`config.mk`:
```
export PLATFORM = asap7
export DESIGN_NAME = uart_wb_bridge
export DESIGN_NICKNAME = d
export VERILOG_FILES = /design/src/rtl/uart_wb_bridge.sv
export SDC_FILE = /design/constraint.sdc
export NUM_CORES = 1
export LEC_CHECK = 0
export BUFFER_PORTS_ARGS = -buffer_cell BUFx2_ASAP7_75t_R
export CELL_PAD_IN_SITES_DETAIL_PLACEMENT = 1
export CELL_PAD_IN_SITES_GLOBAL_PLACEMENT = 1
export CORE_UTILIZATION = 44
export CORNER = BC
export CTS_CLUSTER_DIAMETER = 15
export CTS_CLUSTER_SIZE = 12
export DETAILED_ROUTE_END_ITERATION = 8
export PLACE_DENSITY = 0.82
export RECOVER_POWER = 100
export SLEW_MARGIN = 10
export SYNTH_ARGS = -nofsm -noshare
export SYNTH_HDL_FRONTEND = slang
export SYNTH_SLANG_ARGS = --single-unit
```
`constraint.sdc`:
```
# times in ps, capacitances in fF
create_clock -name wb_clk_i -period 599 [get_ports wb_clk_i]
set_clock_uncertainty 20 [all_clocks]
set_input_delay 29.95 -clock wb_clk_i [delete_from_list [all_inputs] [get_ports wb_clk_i]]
set_output_delay 29.95 -clock wb_clk_i [all_outputs]
set_load 10 [all_outputs]
```
`src/rtl/uart_wb_bridge.sv`:
```
// -----------------------------------------------------------------------------
// uart_wb_bridge
//
// Serial-to-Wishbone debug bridge. A host sends 8N1 command frames on rx_i and
// the bridge issues single 32-bit Wishbone classic master cycles:
//   Write : 'W' (0x57), A3..A0, D3..D0   -> reply 'K' (0x4B) after ack
//   Read  : 'R' (0x52), A3..A0           -> reply D3..D0 (read word, MSB first)
// Any other byte seen while idle is dropped. Baud rate is fixed by CLK_DIV.
//
// Parameters
//   CLK_DIV       clock cycles per serial bit (4..65535)
//   TIMEOUT_BITS  inter-byte gap, in bit times, that aborts a partial command
//
// Ports
//   wb_clk_i   in   single clock for all logic
//   wb_rst_i   in   asynchronous active-high reset
//   wb_adr_o   out  [31:0] byte address of the cycle
//   wb_dat_o   out  [31:0] write data
//   wb_dat_i   in   [31:0] read data, captured on ack
//   wb_we_o    out  1 = write cycle
//   wb_sel_o   out  [3:0] 4'hF during a cycle, 4'h0 otherwise
//   wb_stb_o   out  strobe, high together with wb_cyc_o for the whole cycle
//   wb_cyc_o   out  cycle
//   wb_ack_i   in   slave acknowledge
//   rx_i       in   serial input (asynchronous, idle high)
//   tx_o       out  serial output (idle high)
//   busy_o     out  high whenever the command FSM is not idle
// -----------------------------------------------------------------------------
module uart_wb_bridge #(
  parameter int CLK_DIV      = 868,
  parameter int TIMEOUT_BITS = 16
) (
  input  logic        wb_clk_i,
  input  logic        wb_rst_i,
  output logic [31:0] wb_adr_o,
  output logic [31:0] wb_dat_o,
  input  logic [31:0] wb_dat_i,
  output logic        wb_we_o,
  output logic [3:0]  wb_sel_o,
  output logic        wb_stb_o,
  output logic        wb_cyc_o,
  input  logic        wb_ack_i,
  input  logic        rx_i,
  output logic        tx_o,
  output logic        busy_o
);

  localparam logic [15:0] DIV_M1  = 16'(CLK_DIV - 1);
  localparam logic [15:0] HALF_M1 = 16'(CLK_DIV / 2 - 1);
  localparam logic [31:0] TO_LIM  = 32'(TIMEOUT_BITS * CLK_DIV);
  localparam logic [7:0]  OP_W    = 8'h57;
  localparam logic [7:0]  OP_R    = 8'h52;
  localparam logic [7:0]  RESP_K  = 8'h4B;

  typedef enum logic [2:0] {
    S_IDLE,
    S_ADDR,
    S_DATA,
    S_BUS,
    S_RESP
  } state_t;

  // RX engine state
  logic        r_rx_meta;
  logic        r_rx_sync;
  logic        r_rx_last;
  logic        r_rx_busy;
  logic [15:0] r_rx_cnt;
  logic [3:0]  r_rx_bitn;
  logic [7:0]  r_rx_sh;
  logic [7:0]  r_rx_data;
  logic        r_rx_vld;
  logic        r_rx_ferr;

  // Command FSM and bus master state
  state_t      r_state;
  logic [1:0]  r_bcnt;
  logic        r_we;
  logic [31:0] r_adr;
  logic [31:0] r_dat;
  logic        r_cyc;
  logic [31:0] r_to_cnt;

  // Response / TX engine state
  logic [31:0] r_resp;
  logic [2:0]  r_left;
  logic        r_tx;
  logic        r_tx_act;
  logic [15:0] r_tx_cnt;
  logic [3:0]  r_tx_bitn;
  logic [8:0]  r_tx_sh;

  logic        w_tx_done;
  logic        w_tx_load;

  // ---------------------------------------------------------------------------
  // RX: 2-FF synchronizer, falling-edge start detect, mid-bit sampling.
  // bitn 0 = start-bit re-check, 1..8 = data LSB first, 9 = stop bit.
  // The engine returns to idle at the stop-bit sample so that the next start
  // edge, which may follow immediately, is never missed.
  // ---------------------------------------------------------------------------
  always_ff @(posedge wb_clk_i or posedge wb_rst_i) begin
    if (wb_rst_i) begin
      r_rx_meta <= 1'b1;
      r_rx_sync <= 1'b1;
      r_rx_last <= 1'b1;
      r_rx_busy <= 1'b0;
      r_rx_cnt  <= '0;
      r_rx_bitn <= '0;
      r_rx_sh   <= '0;
      r_rx_data <= '0;
      r_rx_vld  <= 1'b0;
      r_rx_ferr <= 1'b0;
    end else begin
      r_rx_meta <= rx_i;
      r_rx_sync <= r_rx_meta;
      r_rx_last <= r_rx_sync;
      r_rx_vld  <= 1'b0;
      r_rx_ferr <= 1'b0;
      if (!r_rx_busy) begin
        if (r_rx_last && !r_rx_sync) begin
          r_rx_busy <= 1'b1;
          r_rx_cnt  <= HALF_M1;
          r_rx_bitn <= 4'd0;
        end
      end else if (r_rx_cnt != 16'd0) begin
        r_rx_cnt <= r_rx_cnt - 16'd1;
      end else begin
        r_rx_cnt <= DIV_M1;
        if (r_rx_bitn == 4'd0) begin
          // Line back high at half a bit: treat the edge as a glitch.
          if (r_rx_sync) r_rx_busy <= 1'b0;
          else           r_rx_bitn <= 4'd1;
        end else if (r_rx_bitn != 4'd9) begin
          r_rx_sh   <= {r_rx_sync, r_rx_sh[7:1]};
          r_rx_bitn <= r_rx_bitn + 4'd1;
        end else begin
          r_rx_busy <= 1'b0;
          if (r_rx_sync) begin
            r_rx_vld  <= 1'b1;
            r_rx_data <= r_rx_sh;
          end else begin
            r_rx_ferr <= 1'b1;
          end
        end
      end
    end
  end

  // The stop bit of a frame has run its full length.
  assign w_tx_done = r_tx_act && (r_tx_cnt == 16'd0) && (r_tx_bitn == 4'd9);
  // Start a new frame either from idle or directly after the previous stop
  // bit, which keeps multi-byte replies back to back.
  assign w_tx_load = (r_state == S_RESP) && (r_left != 3'd0) &&
                     (!r_tx_act || w_tx_done);

  // ---------------------------------------------------------------------------
  // Command FSM, Wishbone master and TX serializer.
  // ---------------------------------------------------------------------------
  always_ff @(posedge wb_clk_i or posedge wb_rst_i) begin
    if (wb_rst_i) begin
      r_state   <= S_IDLE;
      r_bcnt    <= '0;
      r_we      <= 1'b0;
      r_adr     <= '0;
      r_dat     <= '0;
      r_cyc     <= 1'b0;
      r_to_cnt  <= '0;
      r_resp    <= '0;
      r_left    <= '0;
      r_tx      <= 1'b1;
      r_tx_act  <= 1'b0;
      r_tx_cnt  <= '0;
      r_tx_bitn <= '0;
      r_tx_sh   <= '0;
    end else begin
      case (r_state)
        S_IDLE: begin
          r_to_cnt <= '0;
          r_bcnt   <= '0;
          if (r_rx_vld && (r_rx_data == OP_W || r_rx_data == OP_R)) begin
            r_state <= S_ADDR;
            r_we    <= (r_rx_data == OP_W);
          end
        end

        S_ADDR, S_DATA: begin
          if (r_rx_ferr) begin
            r_state <= S_IDLE;
          end else if (r_rx_vld) begin
            r_to_cnt <= '0;
            r_bcnt   <= r_bcnt + 2'd1;
            if (r_state == S_ADDR) r_adr <= {r_adr[23:0], r_rx_data};
            else                   r_dat <= {r_dat[23:0], r_rx_data};
            if (r_bcnt == 2'd3) begin
              if (r_state == S_ADDR && r_we) begin
                r_state <= S_DATA;
              end else begin
                r_state <= S_BUS;
                r_cyc   <= 1'b1;
              end
            end
          end else if (r_to_cnt == TO_LIM) begin
            r_state <= S_IDLE;
          end else begin
            r_to_cnt <= r_to_cnt + 32'd1;
          end
        end

        S_BUS: begin
          if (wb_ack_i) begin
            r_cyc   <= 1'b0;
            r_state <= S_RESP;
            if (r_we) begin
              r_resp <= {RESP_K, 24'h0};
              r_left <= 3'd1;
            end else begin
              r_resp <= wb_dat_i;
              r_left <= 3'd4;
            end
          end
        end

        S_RESP: begin
          if (w_tx_done && r_left == 3'd0) r_state <= S_IDLE;
        end

        default: r_state <= S_IDLE;
      endcase

      // TX serializer: start bit, 8 data bits LSB first, stop bit.
      if (w_tx_load) begin
        r_tx      <= 1'b0;
        r_tx_sh   <= {1'b1, r_resp[31:24]};
        r_resp    <= {r_resp[23:0], 8'h00};
        r_left    <= r_left - 3'd1;
        r_tx_cnt  <= DIV_M1;
        r_tx_bitn <= 4'd0;
        r_tx_act  <= 1'b1;
      end else if (r_tx_act) begin
        if (r_tx_cnt != 16'd0) begin
          r_tx_cnt <= r_tx_cnt - 16'd1;
        end else if (w_tx_done) begin
          r_tx_act <= 1'b0;
        end else begin
          r_tx      <= r_tx_sh[0];
          r_tx_sh   <= {1'b1, r_tx_sh[8:1]};
          r_tx_bitn <= r_tx_bitn + 4'd1;
          r_tx_cnt  <= DIV_M1;
        end
      end
    end
  end

  assign wb_adr_o = r_adr;
  assign wb_dat_o = r_dat;
  assign wb_we_o  = r_we;
  assign wb_cyc_o = r_cyc;
  assign wb_stb_o = r_cyc;
  assign wb_sel_o = r_cyc ? 4'hF : 4'h0;
  assign tx_o     = r_tx;
  assign busy_o   = (r_state != S_IDLE);

endmodule

```
==> metrics.md, run 1 <==
| Metric | Value |
|---|---|
| CP max-delay cell | NOR2x1 |
| Via count | 11,213 |
| Synth Cell Area | 154 um^2 |
| Clk pwr share | 39.2% |
| NetSw | 263 uW |
| # Max-Cap Violations | 1 |
| Die Width | 20.7 um |
| Port buffer count | 108 |
| Comb power frac | 14.9% |
| Critical Path Start Type | flop |
| RSZ-0062 raised after global routing | no |
| Crit-path max cell delay | 87 ps |
| GR M2 Demand/Resource | 20.9% |
| VDD IR max | 2.13 mV |
| Hold Violations, Final | 0 |
| Slew @ Worst Pin | 451 ps |
| M4 track demand over resource | 1.57% |
| P_leak | 97.4 nW |
| Distinct cells, synth | 43 |
| Share of cells above drive strength 1 | 37.5% |
| Register bit total from synthesis | 211 |
| Status | finished, violations left |
| Final slew viol count | 67 |
| Core ar. | 342 um^2 |
| Gate Count Post-Synth | 1,030 |
| Final worst path period share | 63.0% |
| Reg power frac | 45.8% |
| Post-synth top area share | 52.1% |
| Register area share after synthesis | 52.1% |
| Synth warnings | 1 |
| GR Overflow Total | 0 |
| Internal power | 560 uW |
| Vias in the first global route | 10,589 |
| Top cells by area, synth | DFFASRHQNx1, OA21x2, INVx1, OR2x2, AND2x2 |
| GRT Total Usage | 9.42% |
| Clk root buf | BUFx4 |
| H-tree depth | 1 |
| Clock latency on the worst-skew pair | 70 ps |
| Max transition margin | -41.0% |
| Clock-pin slew on the worst setup and hold paths | 13 ps |
| Die Ht | 20.7 um |
| Initial Utilization | 44.9% |
| Crit-path cells | AND5x1, AND4x1, AND3x2, NOR2x1, NOR2x1, AO221x1, BUFx2 |
| Crit path time final | 377 ps |
| TNS Setup | 0 ps |
| Nets | 1,491 |
| Synthesis-to-finish area growth | 19.7% |
| IO Count | 109 |
| Critical path endpoint category | flop |
| Largest net degree at the start of global routing | 78 |
| Drt drc | 0 |
| Die area | 428 um^2 |
| Min-delay worst type | primary input to flop |
| Cell Rows | 68 |
| Syn_area_per_cell | 0.149 um^2 |
| DR WL/cell | 2.11 um |
| Via/cell ratio | 7.05 |
| CP Data Required Time | 635 ps |
| Fmax | 2.65 GHz |
| DRT iter0 DRCs | 296 |
| Crit path arrival time | 414 ps |
| CTS buffer count | 21 |
| Post-CTS Setup Inserts | 0 |
| Bufs on Longest Clock Path | 3 |
| Failing checks | max-capacitance violations, max-slew violations |
| Busiest grt layer | M3 |
| Sw Share | 32.0% |
| Min Hold Slack | 10.5 ps |
| Clock sinks | 211 |
| Critical Path Fanout Max | 38 |
| DRT Pass-1 Iters | 4 |
| Antenna-violating nets left | 0 |
| Final wirelength | 3350 um |
| HPWL Detailed | 2010 um |
| Final setup violation count | 0 |
| Dominant cell type by area after synthesis | DFFASRHQNx1 |
| ANT cells | 0 |
| First-pass GRT wire length | 5420 um |
| Global placer's final weighted congestion | 0.552 |
| Critical path type | flop to flop |
| Power density over cell area | 4480 nW/um^2 |
| M3 Resource Use GR | 20.9% |
| TritonCTS clock tree | done |
| Cell mode on critical path | NOR2x1 |
==> worst max-delay path, delay by kind of cell, from the launching register on <==
family / cells / cell delay (ps)
and+or+nand+nor: 5 / 220
DFF: 1 / 59
AOI/OAI and AO/OA: 1 / 43
buffers and inverters: 1 / 16
==> kinds of logic (layout without fill, tap and decap cells) <==
kind of cell,after synthesis,in the layout,share of synthesized area (%)
fa+ha+maj,2,2,0.171
simple gates,334,334,20.1
xor+xnor,24,24,2.51
other cells,1,211,0.0285
buf+inv,210,425,7.20
flops,211,211,52.1
compound gates,248,248,17.9
==> timing repair <==
item                                    in CTS  in global routing
hold endpoints to repair                   123                  2
resized for setup                            0                  0
endpoints found under the setup margin       0                  0
hold buffers                               139                  2
==> cell usage after synthesis (all sizes together) <==
cell       number
AOI22           1
AO32           10
AO21           46
INV           151
OR5             7
TIEHI           1
AO221          22
AND4           22
XOR2           17
AO31            1
OAI21          27
MAJ             2
DFFASRHQN     211
NOR2           18
NOR3            2
AO22            3
AOI21          29
OR2            68
OR4            11
AND5           11
BUF            59
XNOR2           7
OR3            29
AND2           65
OA211          21
NAND2          38
OA221           1
OA21           83
AOI211          1
AND3           63
OAI22           3
==> layer usage <==
layer / vias to the layer above / wire length (um)
M1: 4076 / -
M2: 6318 / 1160
M3: 680 / 1800
M4: 139 / 262
M5: 0 / 127
M6: 0 / 0
M7: - / 0
==> layout make-up <==
| type | count | area (um^2) |
|---|---|---|
| repair buffers | 251 | 18.3 |
| multi-input cells | 608 | 62.2 |
| flip-flops and latches | 211 | 80.0 |
| inverters | 151 | 6.60 |
| clock inverters | 2 | 0.160 |
| well taps | 136 | 3.97 |
| tie cells | 211 | 9.23 |
| fillers | 2355 | 158 |
| clock buffers | 21 | 3.46 |
==> power groups by stage <==
| stage | Sequential [mW] | Clock, mW | Combinational [mW] |
|---|---|---|---|
| final | 0.377 | 0.323 | 0.123 |
| after detailed placement | 0.385 | 0 | 0.108 |
| after global placement | 0.384 | 0 | 0.107 |
| after CTS | 0.377 | 0.325 | 0.121 |
| after global routing | 0.379 | 0.343 | 0.129 |
| after floorplan | 0.381 | 0 | 0.0954 |
==> registers in the layout, indices dropped and copies added, names as in the netlist, 2 cells and up <==
| register | count |
|---|---|
| r_resp | 32 |
| r_bcnt | 2 |
| r_tx_sh | 9 |
| wb_dat_o | 32 |
| r_tx_bitn | 4 |
| r_left | 3 |
| wb_adr_o | 32 |
| r_tx_cnt | 16 |
| r_to_cnt | 32 |
| r_state | 3 |
| r_rx_bitn | 4 |
| r_rx_sh | 8 |
| r_rx_data | 8 |
| r_rx_cnt | 16 |
==> path summary, 6_finish.rpt <==
kind	start	endpoint	cells past startpoint	slack, ps
setup / recovery	r_tx_cnt[0]	r_resp[8]	7	222
hold / removal	rx_i	r_rx_meta	7	11
setup reg to reg	r_tx_cnt[0]	r_resp[8]	7	222
hold reg to reg	r_rx_meta	r_rx_sync	1	13
max in group asynchronous	wb_rst_i	r_rx_last	7	243
min in group asynchronous	wb_rst_i	r_to_cnt[29]	6	89
==> cell usage in the layout, fill, tap and decap left out, drive strengths merged, types with 27 or more instances in the layout <==
master and instances:
AND2 65, AND3 63, AO21 46, AOI21 29, BUF 272, DFFASRHQN 211, INV 153, NAND2 38
OA21 83, OAI21 27, OR2 68, OR3 29, TIEHI 211
==> per-stage QoR <==
stage	utilization [%]	cell area, um^2	cells	setup WS [ps]	power (mW)
after floorplan	-	163	1240	271	0.477
after global placement	49.8	170	1427	267	0.491
after detailed placement	49.8	170	1427	261	0.493
after CTS	53.8	184	1589	245	0.824
after global routing	53.8	184	1591	212	0.852
final	53.8	184	1591	222	0.823
No activity file was read; power rests on OpenSTA's default activity.
==> inputs of run 2 (changes only) <==
==> constraint.sdc (replaced) <==
# times in ps, capacitances in fF
create_clock -name wb_clk_i -period 310 [get_ports wb_clk_i]
set_clock_uncertainty 20 [all_clocks]
set_input_delay 15.5 -clock wb_clk_i [delete_from_list [all_inputs] [get_ports wb_clk_i]]
set_output_delay 15.5 -clock wb_clk_i [all_outputs]
set_load 10 [all_outputs]
==> run 2 against run 1 <==
  * The run now ends clean
  * Hold slack lost 3.3 ps
  * Clock-buffer cell count is the same
  * Via count up 3.5%
  * Non-clock buffer count grew 78
  * Sequential cell count did not move
  * Global-route usage up 1.0 points
  * Final area up 3.5%
  * Critical path type unchanged
  * Critical endpoint is now r_resp[12]
  * Largest power group unchanged
==> metrics.md, run 2 (same netlist as run 1, synthesis figures left out) <==
| Metric | Value |
|---|---|
| Status | complete, no violations |
| M3 Resource Use GR | 23.1% |
| Port buffer count | 108 |
| M4 track demand over resource | 1.88% |
| Vias in the first global route | 11,135 |
| # Max-Cap Violations | 0 |
| IO Count | 109 |
| Design Area, Final | 190 um^2 |
| Max transition margin | 15.9% |
| Clock-pin slew on the worst setup and hold paths | 13 ps |
| TNS Setup | 0 ps |
| DR WL/cell | 2.21 um |
| First-pass GRT wire length | 5870 um |
| Slew @ Worst Pin | 269 ps |
| TritonCTS clock tree | done |
| Crit path time final | 303 ps |
| Cell Rows | 68 |
| VDD IR max | 3.01 mV |
| Fmax | 3.30 GHz |
| Worst R2R Start | r_state[0] |
| DRT iter0 DRCs | 387 |
| Synthesis-to-finish area growth | 23.9% |
| H-tree depth | 1 |
| Reg power frac | 45.4% |
| CTS buffer count | 21 |
| Antenna-violating nets left | 0 |
| GR Overflow Total | 0 |
| Reg2reg path depth | 7 |
| CP Data Required Time | 345 ps |
| Share of cells above drive strength 1 | 41.0% |
| Clk root buf | BUFx4 |
| Fill cells | 2,427 |
| HPWL Detailed | 2140 um |
| Crit path arrival time | 338 ps |
| Comb power frac | 15.5% |
| Most frequent cells in the layout | BUFx2, DFFASRHQNx1, TIEHIx1 |
| Via count | 11,600 |
| Busiest grt layer | M3 |
| Bufs on Longest Clock Path | 3 |
| P_leak | 105 nW |
| Global placer's final weighted congestion | 0.552 |
| Worst reg-to-reg setup slack | 7 ps |
| NetSw | 515 uW |
| GRT Total Usage | 10.4% |
| Final wirelength | 3690 um |
| Die Ht | 20.7 um |
| Critical Path Start Type | flop |
| Most common library cell in the layout ignoring fill and taps | BUFx2 |
| Crit path from | r_state[0] |
| Clock sinks | 211 |
| GR M2 Demand/Resource | 22.7% |
| Initial Utilization | 44.9% |
| ANT cells | 0 |
| DP Area | 175 um^2 |
| Nets | 1,569 |
| Cell count after placement | 1,472 |
| RSZ-0062 raised after global routing | no |
| DRT Pass-1 Iters | 4 |
| Sw Share | 32.1% |
| Internal power | 1.09 mW |
| Clk pwr share | 39.0% |
| Final Non-Filler Cells | 1,669 |
| Reg-to-reg endpoint | r_resp[12] |
| Critical path endpoint category | flop |
| Die area | 428 um^2 |
| Power density over cell area | 8430 nW/um^2 |
| Clock latency on the worst-skew pair | 72 ps |
| Final worst path period share | 97.6% |
| Via/cell ratio | 6.95 |
| Drt drc | 0 |
| Die Width | 20.7 um |
| Crit path capture | r_resp[12] |
| Hold Violations, Final | 0 |
| Core ar. | 342 um^2 |
| Final slew viol count | 0 |
| Largest net degree at the start of global routing | 69 |
| Critical path type | flop to flop |
| Critical Path Fanout Max | 18 |
| Final setup violation count | 0 |
| Min-delay worst type | primary input to flop |
| Final core area utilization | 55.6% |
[run 2: final cells by class]
type / count / area, um^2 / area share [%]
clock inverter: 2 / 0.160 / 0.0843
sequential: 211 / 80.0 / 42.0
multi-input combinational: 608 / 62.5 / 32.8
timing repair buffer: 329 / 24.4 / 12.8
tie: 211 / 9.23 / 4.85
clock buffer: 21 / 3.46 / 1.82
tap: 136 / 3.97 / 2.08
inverter: 151 / 6.60 / 3.47
[run 2: timing repair]
item / CTS / global route
setup buffers: 0 / 0
setup endpoints to repair: 0 / 11
resized for setup: 0 / 2
hold buffers: 175 / 0
hold endpoints to repair: 216 / 0
[run 2: layer usage]
metal | vias up | wire [um] | part of all wire (%)
M5 | 0 | 172 | 4.7
M6 | 0 | 0 | 0
M3 | 712 | 1960 | 53
M2 | 6507 | 1250 | 34
M4 | 149 | 302 | 8.2
M1 | 4232 | - | -
M7 | - | 0 | 0
[run 2: worst min path at each step]
stage | start | endpoint | slack [ps] | cells past startpoint
after CTS | wb_rst_i | r_rx_sh[4] | 2 | 7
final | rx_i | r_rx_meta | 7 | 8
after detailed placement | rx_i | r_rx_meta | -3 | 1
after global placement | rx_i | r_rx_meta | -3 | 1
after global routing | rx_i | r_rx_meta | 4 | 8
after floorplan | rx_i | r_rx_meta | -14 | 0
[run 2: metrics by stage]
stage / setup slack (ps) / total power, mW / hold slack [ps]
after floorplan: 1.84 / 0.920 / -14.5
after global placement: 15.0 / 0.949 / -3.40
after detailed placement: 11.6 / 0.953 / -3.33
after CTS: 6.20 / 1.60 / 2.15
after global routing: 2.63 / 1.66 / 3.86
final: 7.30 / 1.60 / 7.21
[run 2: power by group through the flow]
stage / Clock (mW) / Combinational, mW / Sequential, mW
floorplan: 0 / 0.184 / 0.736
global placement: 0 / 0.207 / 0.742
detailed placement: 0 / 0.209 / 0.743
CTS: 0.629 / 0.246 / 0.729
global route: 0.663 / 0.261 / 0.732
finish: 0.626 / 0.249 / 0.729
[run 2: worst max-delay path, stage by stage, from the launching register on]
cell and delay [ps]:
DFFASRHQNx1 54, BUFx2 29, OR3x1 30, OA21x2 26
NAND2x1 33, BUFx2 41, AO221x1 29, BUFx2 15
==> inputs of run 3 (changes only) <==
--- a/config.mk
+++ b/config.mk
@@ -8,13 +8,12 @@
 export BUFFER_PORTS_ARGS = -buffer_cell BUFx2_ASAP7_75t_R
 export CELL_PAD_IN_SITES_DETAIL_PLACEMENT = 1
 export CELL_PAD_IN_SITES_GLOBAL_PLACEMENT = 1
-export CORE_UTILIZATION = 44
+export CORE_UTILIZATION = 49
 export CORNER = BC
 export CTS_CLUSTER_DIAMETER = 15
 export CTS_CLUSTER_SIZE = 12
 export DETAILED_ROUTE_END_ITERATION = 8
-export PLACE_DENSITY = 0.82
-export RECOVER_POWER = 100
+export PLACE_DENSITY = 0.86
 export SLEW_MARGIN = 10
 export SYNTH_ARGS = -nofsm -noshare
 export SYNTH_HDL_FRONTEND = slang
==> constraint.sdc (replaced) <==
# times in ps, capacitances in fF
create_clock -name wb_clk_i -period 290 [get_ports wb_clk_i]
set_clock_uncertainty 20 [all_clocks]
set_input_delay 14.5 -clock wb_clk_i [delete_from_list [all_inputs] [get_ports wb_clk_i]]
set_output_delay 14.5 -clock wb_clk_i [all_outputs]
set_load 10 [all_outputs]
==> run 3 against run 2 <==
  * Sequential power up 7.1%
  * Fmax rose by 6.2%
  * Register-to-register slack worse by 2 ps
  * Cell count grew 0.90%
  * Critical path depth increased by 2
  * Final area is 1.4% higher
==> metrics.md, run 3 (same netlist as run 1, synthesis figures left out) <==
| Metric | Value |
|---|---|
| Bufs on Longest Clock Path | 3 |
| ANT cells | 0 |
| Critical Path Start Type | flop |
| IO Count | 109 |
| Final Non-Filler Cells | 1,684 |
| Clk root buf | BUFx4 |
| Critical path type | flop to flop |
| Fill cells | 2,337 |
| Min-delay worst type | primary input to async pin |
| Core ar. | 310 um^2 |
| DRT Pass-1 Iters | 4 |
| First-pass GRT wire length | 6240 um |
| Min Hold Slack | 6.10 ps |
| Reg2reg path depth | 9 |
| Nets | 1,591 |
| RSZ-0062 raised after global routing | no |
| Final worst path period share | 98.3% |
| Critical Path Fanout Max | 24 |
| Worst reg-to-reg setup slack | 5 ps |
| GR Overflow Total | 0 |
| CP Data Required Time | 325 ps |
| Clock-pin slew on the worst setup and hold paths | 12 ps |
| Hold Violations, Final | 0 |
| DRT iter0 DRCs | 319 |
| Crit path time final | 285 ps |
| Final slew viol count | 0 |
| P_leak | 109 nW |
| Final setup violation count | 0 |
| CTS buffer count | 21 |
| Slew @ Worst Pin | 230 ps |
| TritonCTS clock tree | done |
| Initial Utilization | 49.6% |
| Most frequent cells in the layout | BUFx2, DFFASRHQNx1, TIEHIx1 |
| # Max-Cap Violations | 0 |
| Status | complete, no violations |
| GRT Total Usage | 12.5% |
| Share of cells above drive strength 1 | 42.1% |
| Synthesis-to-finish area growth | 25.6% |
| Max transition margin | 28.1% |
| Drt drc | 0 |
| Via count | 12,126 |
| Die Ht | 19.7 um |
| Global placer's final weighted congestion | 0.545 |
| Port buffer count | 108 |
| H-tree depth | 1 |
| Fmax | 3.51 GHz |
| Critical path endpoint category | flop |
| Crit path arrival time | 320 ps |
| VDD IR max | 3.23 mV |
| Die Width | 19.7 um |
| Vias in the first global route | 11,555 |
| Cell count after placement | 1,480 |
| Largest net degree at the start of global routing | 67 |
| Clock latency on the worst-skew pair | 70 ps |
| Via/cell ratio | 7.20 |
| Clock sinks | 211 |
| Reg-to-reg endpoint | r_resp[26] |
| Die area | 388 um^2 |
| Power density over cell area | 8980 nW/um^2 |
| Final core area utilization | 62.2% |
| Final wirelength | 4080 um |
| Cell Rows | 65 |
| DR WL/cell | 2.42 um |
| Most common library cell in the layout ignoring fill and taps | BUFx2 |
| Antenna-violating nets left | 0 |
| HPWL Detailed | 2190 um |
| Worst R2R Start | r_state[0] |
-- run 3: cell types whose count changed in the layout (fill, tap and decap cells not counted), moves of 2 or more --
cell,change
BUFx3,+35
INVx1,-2
BUFx6f,+5
BUFx2,-18
AND2x2,-2
-- run 3: worst max path at each step --
stage	from	end	slack [ps]	depth (start not counted)
6_report	r_state[0]	r_resp[26]	5	9
5_1_grt	r_to_cnt[3]	r_to_cnt[30]	0.5	7
4_1_cts	r_tx_cnt[3]	r_resp[31]	2	9
3_5_place_dp	r_to_cnt[3]	r_to_cnt[30]	2	7
3_3_place_gp	r_to_cnt[3]	r_to_cnt[30]	6	7
2_1_floorplan	r_to_cnt[0]	r_to_cnt[30]	-7	7
-- run 3: what timing repair did --
item                       in CTS  in global routing
setup buffers                   1                  3
pin swaps                       0                  1
hold endpoints to repair      106                  0
hold buffers                  177                  0
gates cloned                    0                  1
resized for setup               0                  7
setup endpoints to repair       1                 28
-- run 3: worst max-delay path, cell delays in order (launching register included) --
cell,delay [ps]
DFFASRHQNx1,58
BUFx3,26
NAND2x1,14
OR3x1,25
OA21x2,28
AND2x6,28
AND3x1,20
BUFx2,14
AO221x1,15
BUFx2,14
-- run 3: routing by layer --
metal,track usage (%),vias up,routed length [um]
M7,0,-,1
M1,-,4275,-
M4,2.06,160,358
M5,3.94,2,205
M3,28.7,862,2210
M2,26.1,6825,1310
M6,0,2,1
-- run 3: area by class of cell --
class	instances	area [um^2]	area share [%]
Tie cell	211	9.23	4.78
Timing Repair Buffer	351	26.9	13.9
Sequential cell	211	80.0	41.5
Clock inverter	1	0.0875	0.0454
Clock buffer	21	3.46	1.79
Inverter	151	6.66	3.45
Tap cell	130	3.79	1.97
Multi-Input combinational cell	608	62.8	32.6
-- run 3: where the power goes --
part,leakage (nW),internal [mW],total (mW),switching (mW)
sequential,21.3,0.714,0.781,0.0671
combinational,84.7,0.146,0.279,0.133
clock,3.03,0.307,0.672,0.364
-- run 3: stage by stage --
step                total power [mW]  area [um^2]  TNS (ps)  setup WS (ps)
finish                          1.73          193         0           4.99
detailed placement              1.02          176         0           1.71
global placement                1.02          176         0           5.86
floorplan                      0.984          163     -6.86          -6.86
CTS                             1.71          192         0           2.35
global route                    1.78          193         0          0.507
